--- src/rtl/shift_counter_cfg.sv ---
// rtl/shift_counter_cfg.sv - parametrised ring/Johnson shift counter with load, direction and self-correction
module shift_counter_cfg #(
  parameter int WIDTH = 5
) (
  input  logic             clk,
  input  logic             rst,
  input  logic             en,
  input  logic             js_rg,
  input  logic             dir,
  input  logic             load,
  input  logic [WIDTH-1:0] load_val,
  output logic [WIDTH-1:0] count,
  output logic             wrap,
  output logic             err
);

  localparam logic [WIDTH-1:0] RING_HOME    = {{(WIDTH-1){1'b0}}, 1'b1};
  localparam logic [WIDTH-1:0] JOHNSON_HOME = '0;

  logic [WIDTH-1:0] home;
  logic             legal;
  logic             fb;
  logic [WIDTH-1:0] step_val;

  // Ring states are one-hot: exactly one bit set.
  function automatic logic ring_legal(input logic [WIDTH-1:0] v);
    int n;
    n = 0;
    for (int i = 0; i < WIDTH; i++) begin
      if (v[i]) n++;
    end
    return (n == 1);
  endfunction

  // Johnson states have at most one boundary between adjacent differing bits.
  function automatic logic johnson_legal(input logic [WIDTH-1:0] v);
    int n;
    n = 0;
    for (int i = 0; i < WIDTH - 1; i++) begin
      if (v[i] != v[i+1]) n++;
    end
    return (n <= 1);
  endfunction

  // Mode-dependent home, legality and the candidate next state of a normal step.
  always_comb begin
    home  = js_rg ? JOHNSON_HOME : RING_HOME;
    legal = js_rg ? johnson_legal(count) : ring_legal(count);
    if (dir) begin
      fb = js_rg ? ~count[0] : count[0];
    end else begin
      fb = js_rg ? ~count[WIDTH-1] : count[WIDTH-1];
    end
    step_val = dir ? {fb, count[WIDTH-1:1]} : {count[WIDTH-2:0], fb};
  end

  // State and pulse registers: load beats enable; an illegal state is forced home in one step.
  always_ff @(posedge clk or posedge rst) begin
    if (rst) begin
      count <= RING_HOME;
      wrap  <= 1'b0;
      err   <= 1'b0;
    end else if (load) begin
      count <= load_val;
      wrap  <= 1'b0;
      err   <= 1'b0;
    end else if (en) begin
      if (legal) begin
        count <= step_val;
        wrap  <= (step_val == home);
        err   <= 1'b0;
      end else begin
        count <= home;
        wrap  <= 1'b0;
        err   <= 1'b1;
      end
    end else begin
      wrap <= 1'b0;
      err  <= 1'b0;
    end
  end

endmodule
--- config.mk ---
export PLATFORM = ihp-sg13g2
export DESIGN_NAME = shift_counter_cfg
export DESIGN_NICKNAME = d
export VERILOG_FILES = /design/src/rtl/shift_counter_cfg.sv
export SDC_FILE = /design/constraint.sdc
export NUM_CORES = 1
export LEC_CHECK = 0
export ABC_CLOCK_PERIOD_IN_PS = 1000
export BUFFER_PORTS_ARGS = -buffer_cell sg13g2_buf_2
export CAP_MARGIN = 20
export CORE_AREA = 22 22 85 88
export CTS_BUF_LIST = sg13g2_buf_8 sg13g2_buf_16
export DETAILED_ROUTE_END_ITERATION = 12
export DIE_AREA = 0 0 107 110
export HOLD_SLACK_MARGIN = 0.02
export PLACE_DENSITY = 0.48
export SLEW_MARGIN = 20
export SYNTH_ARGS = -nofsm -noshare
export SYNTH_HDL_FRONTEND = slang
export SYNTH_SLANG_ARGS = --single-unit
--- constraint.sdc ---
create_clock -name clk -period 1 [get_ports clk]
set_input_delay 0.2 -clock clk [delete_from_list [all_inputs] [get_ports clk]]
set_output_delay 0.2 -clock clk [all_outputs]
set_load 0.1 [all_outputs]
======== Word-level counts from Yosys, hierarchy flattened ========
Index checks and enable logic that the tools add are counted.
storage, ports and cells
  flip-flop bits (word level) ............. 7
  input bits .............................. 11
  logic and storage cells ................. 44
  output and inout bits ................... 7
cells by class
  $add $sub $neg .......................... 7
  bitwise logic cells ..................... 2
  reductions and logical operators ........ 1
  multiplexer cells ....................... 24
  magnitude comparators ................... 1
  eq/ne operators ......................... 6
operators with widths
  operator                                                          count
  adder 32 x 2 -> 32 bit (second input constant)                    7
  2-to-1 mux 32 bit                                                 7
  == test 32 x 2 -> 1 bit (second input constant)                   1
  less-or-equal comparator 32 x 2 -> 1 bit (second input constant)  1
  2-to-1 mux 5 bit                                                  4
  2-to-1 mux 1 bit                                                  13
  == test 5 x 1 -> 1 bit                                            1
  != test 1 bit                                                     4
  NOT 1 bit                                                         2
  nonzero test 2 bit                                                1

======== Longest topological paths before layout ========
  depth after elaboration ................. 14
  gate-level depth with buffers ........... 7
  gate-level depth less buffers ........... 5

======== Worst setup path before layout ========
No wires, ideal clock.
  kind .................................... reg-to-reg
  from .................................... register count[2]
  to ...................................... register count[0]
  stages on the path, launching flop included .. 8
  data arrival time ....................... 1.254 ns
  library setup time ...................... 0.118 ns
  period minus slack after synthesis ...... 1.372 ns
  required time ........................... 0.882 ns
  path slack .............................. -0.372 ns
  buffers on the path ..................... 2
  cell sequence ........................... dfrbpq_1 > buf_8 > nand2b_1 > nor4_2 > or3_1 > buf_4 > or4_1 > nand3_1
on the way
  longest elaborated chain between the ends .. 11
  elaborated cells between the ends (all ways) .. 18
  those cells by class .................... 4 x add/sub; 1 x order compare; 3 x eq/ne; 10 x mux
RTL lines
  what                                      RTL line  RTL
  start: declaration                        12        output logic [WIDTH-1:0] count,
  start signal: assignment                  64        count <= load_val;
  start signal: assignment                  69        count <= step_val;
  start signal: assignment                  73        count <= home;
  != test 1 bit                             40        if (v[i] != v[i+1]) n++;
  2-to-1 mux 32 bit                         40
  adder 32 x 2 -> 32 bit                    40
  2-to-1 mux 32 bit                         40
  adder 32 x 2 -> 32 bit                    40
  2-to-1 mux 32 bit                         40
  less-or-equal comparator 32 x 2 -> 1 bit  42        return (n <= 1);
  2-to-1 mux 1 bit (*)                      48        legal = js_rg ? johnson_legal(count) : ring_legal(count);
  2-to-1 mux 5 bit (*)                      68        if (legal) begin
  2-to-1 mux 5 bit (*)                      67        end else if (en) begin
  2-to-1 mux 5 bit (*)                      63        end else if (load) begin
Every way passes the cells marked *; elsewhere a longest branch is shown, timed or not. The select of a mux whose other input is x is not followed.
A chain may end at the register's enable or synchronous reset.

======== Worst setup path in the final report ========
  from .................................... register count[3]
  to ...................................... register count[0]
on the way
  longest elaborated chain between the ends .. 9
  elaborated cells between the ends (all ways) .. 14
  those cells by class .................... 2 x add/sub; 1 x order compare; 3 x eq/ne; 8 x mux
RTL lines
  what                                      RTL line
  != test 1 bit                             40
  2-to-1 mux 32 bit                         40
  adder 32 x 2 -> 32 bit                    40
  2-to-1 mux 32 bit                         40
  less-or-equal comparator 32 x 2 -> 1 bit  42
  2-to-1 mux 1 bit (*)                      48
  2-to-1 mux 5 bit (*)                      68
  2-to-1 mux 5 bit (*)                      67
  2-to-1 mux 5 bit (*)                      63
Marked as above.

==> key figures <==
Critical path
  – Crit path max fanout: 8
  – Critical path required time: 1.01 ns
  – CP max-delay cell: or3_2
  – R2R Path End: count[0]
  – Critical Path Sink: count[0]
  – Crit path max-delay family: simple AND/OR/NAND/NOR gates
  – Largest stage delay, worst path: 0.24 ns
  – Critical path endpoint category: register
  – FF-to-FF Start: count[3]
  – Setup Crit Path Kind: register to register
  – Reg2Reg Setup Slack: -0.02 ns
  – Startpoint Class: register
  – CP Data Arrival Time: about 1.0 ns
  – CP Depth: 6
  – Buffers plus inverters on the worst setup path: 1
  – FF-to-FF path depth: 6
  – CP startpoint: count[3]
  – Worst path cell trace: or2_2, buf_1, nor4_2, or3_2, or4_1, nand3_1

Layout
  – Final Core Density: 35.38%
  – Share of layout cells above drive strength 1: 32.46%
  – Commonest non-fill, non-tap cell in the layout: buf_2
  – Post-Layout Cell Count: 114
  – Area grow syn2layout: 32.88%
  – Fill cells: 274
  – Nets: roughly 130
  – Most frequent cells in the layout: buf_2, buf_1, inv_1
  – Ant diodes: 0

Drt
  – Initial DRT Pass Iterations: 2
  – Drt wl/cell: 23.02 µm
  – Metal3 routed WL: roughly 1000 µm
  – Routed WL: around 2600 µm
  – Metal4 routed WL: 7 µm
  – Post-DRT Antenna Nets: 0
  – Initial DRC count: 31
  – DR vias/cell: 5.588
  – Residual DRC count: 0
  – Metal2 wire length: around 1600 µm
  – Via count: around 640
  – Highest routed layer: Metal4

Timing
  – Hold slack: 0.2542 ns
  – Fmax: about 0.98 GHz
  – Worst Tran Pin Value: 0.2165 ns
  – Final min period: about 1.0 ns
  – Final-report hold violation count: 0
  – Max-fanout violation count: 0
  – Final Max Tran Viols: 0
  – RSZ-0062 raised after global routing: yes
  – Max Clock Skew: 0.002905 ns
  – Slew HR: just over 90%
  – Setup-failing EPs final: 2
  – Ratio of final minimum period to clock period: 102.3%
  – Setup WS post-layout: -0.02272 ns
  – Setup_tns: -0.02554 ns

Floorplanning
  – Tap cell count: 0
  – # rows: 17
  – Die area: 0.01177 mm²
  – Starting Density: 26.63%
  – Die H: 110 µm
  – Core Area: 0.004041 mm²
  – IO Count: 18
  – Die X: 107 µm

Global routing
  – GRT overflow: 0
  – Largest net degree at the start of global routing: 9
  – Total Routing Usage GR: under 10%
  – Number of global-route vias before repair: between 600 and 700
  – Initial antenna violation count: 0
  – First-pass GRT wire length: 4118 µm

Synth
  – Synth Cell Area: 0.001076 mm²
  – Cells after synthesis: 78
  – Post-synth net total: 89
  – Mux cell area share after synthesis: ~3.7%
  – Synth unique cells: 24
  – Mean Syn Cell Area: 13.79 µm²
  – Xor-xnor portion of the synthesized cell area: 5.397%
  – Post-synthesis compound-gate area fraction: 18.20%
  – Simple-Gate Fraction of Synth Area: 27.83%
  – Post-synthesis sequential area ratio: between 30% and 40%
  – Ys Warns: 1
  – Post-synthesis register bit count: 7
  – Largest family of logic cells by synthesized area: simple AND/OR/NAND/NOR gates

Place
  – Hpwl dp: 1968 µm
  – GPL Wtd Cong: 0.4564
  – PortBufs: 17
  – Placed cells: a little over 100

Clocking
  – Clock Tree Root: buf_8
  – Num CTS Buffers: 3
  – Clk buf depth: 2
  – CTS tree: built
  – Clock Sinks: 7
  – Clock-pin transition on the worst setup and hold timing paths: 0.03 ns
  – Clock Latency Late Sink: 0.12 ns
  – H-tree depth: 1

Job
  – Number of max-cap violations: 0

Pwr
  – LEAKAGE: 170.9 nW
  – Sw frac: 29.37%
  – Clock Power Share: between 20% and 30%
  – Seq pwr share: 40.4%
  – Peak supply drop: approximately 2500 µV
  – Power per cell area: approximately 750 mW/mm²
  – Pint: 755.1 µW
  – Net switching power: around 310 µW
  – Logic pwr share: 30.2%

Outcome
  – Failing checks: setup timing
  – Status: finished, violations left

Min path
  – HP Class: primary input to register
==> layout make-up <==
| cell class | instances | area [µm²] | area share [%] |
|---|---|---|---|
| clock inverters | 1 | 5.443 | 0.3807 |
| clock buffers | 3 | 70.76 | 4.949 |
| inverters | 9 | 50.80 | 3.553 |
| multi-input cells | 56 | 624.2 | 43.65 |
| flip-flops and latches | 7 | 350.2 | 24.49 |
| repair buffers | 38 | 328.4 | 22.97 |
==> synthesized netlist by cell type <==
cell type,number,share of area (%)
a21o_1,2,2.4
a21oi_1,8,6.7
a22oi_1,4,4.0
and2_1,3,2.5
buf_1,2,1.3
buf_4,2,2.7
buf_8,2,4.4
dfrbpq_1,7,32
inv_1,9,4.6
mux2_2,2,3.7
nand2_1,4,2.7
nand2b_1,7,5.9
nand3_1,2,1.7
nand3b_1,1,1.2
nand4_1,1,1.0
nor2_1,3,2.0
nor3_1,1,0.84
nor4_1,3,3.0
nor4_2,1,2.0
o21ai_1,6,5.1
or2_2,1,1.0
or3_1,1,1.2
or4_1,2,2.7
xnor2_1,4,5.4
==> registers in the layout (all words and copies together) (netlist names) <==
register  flops
wrap          1
count         5
err           1
==> layer usage <==
layer | GRT usage (%) | vias up
Metal5 | 0 | -
Metal4 | 0 | 0
Metal3 | 4.108 | 4
Metal2 | 9.518 | 290
Metal1 | - | 343
==> tightest hold or removal path: stages <==
cell and delay, ns:
buf_2 0.06, inv_1 0.03, a22oi_1 0.05
==> logic make-up (layout without fill, tap and decap cells) <==
family,Yosys count,in the layout
xor gates and xnor gates,4,4
AOI/OAI and AO/OA,20,20
buffers and inverters,15,51
and+or+nand+nor,30,30
muxes,2,2
DFF,7,7
==> stage by stage <==
stage	cell area (µm²)	setup slack [ns]	power (mW)
CTS	1375	-0.004402	1.063
global route	1430	-0.08234	1.116
global placement	1252	-0.008222	0.7328
detailed placement	1252	-0.01497	0.7331
finish	1430	-0.02272	1.069
floorplan	1094	-0.1648	0.6678
==> worst min path at each step <==
stage                     start       end  slack [ns]  cells past startpoint
floorplan           load_val[3]  count[3]        0.31                      2
global placement       count[3]  count[3]        0.37                      2
detailed placement     count[3]  count[3]        0.38                      2
CTS                 load_val[1]  count[1]        0.25                      3
global route        load_val[1]  count[1]        0.27                      3
finish              load_val[1]  count[1]        0.25                      3
==> power by group through the flow <==
stage	registers, mW	clock network [mW]	logic, mW
final	0.432	0.314	0.323
after global routing	0.436	0.330	0.350
after CTS	0.433	0.319	0.311
after detailed placement	0.437	0	0.296
after global placement	0.436	0	0.296
after floorplan	0.504	0	0.164
==> what timing repair did <==
action	in CTS	in global routing
hold buffers	0	0
setup buffers	6	3
gates resized for setup	2	4
pin swaps	3	5
endpoints found under the setup margin	5	7
Power figures use the tool's default switching activity.
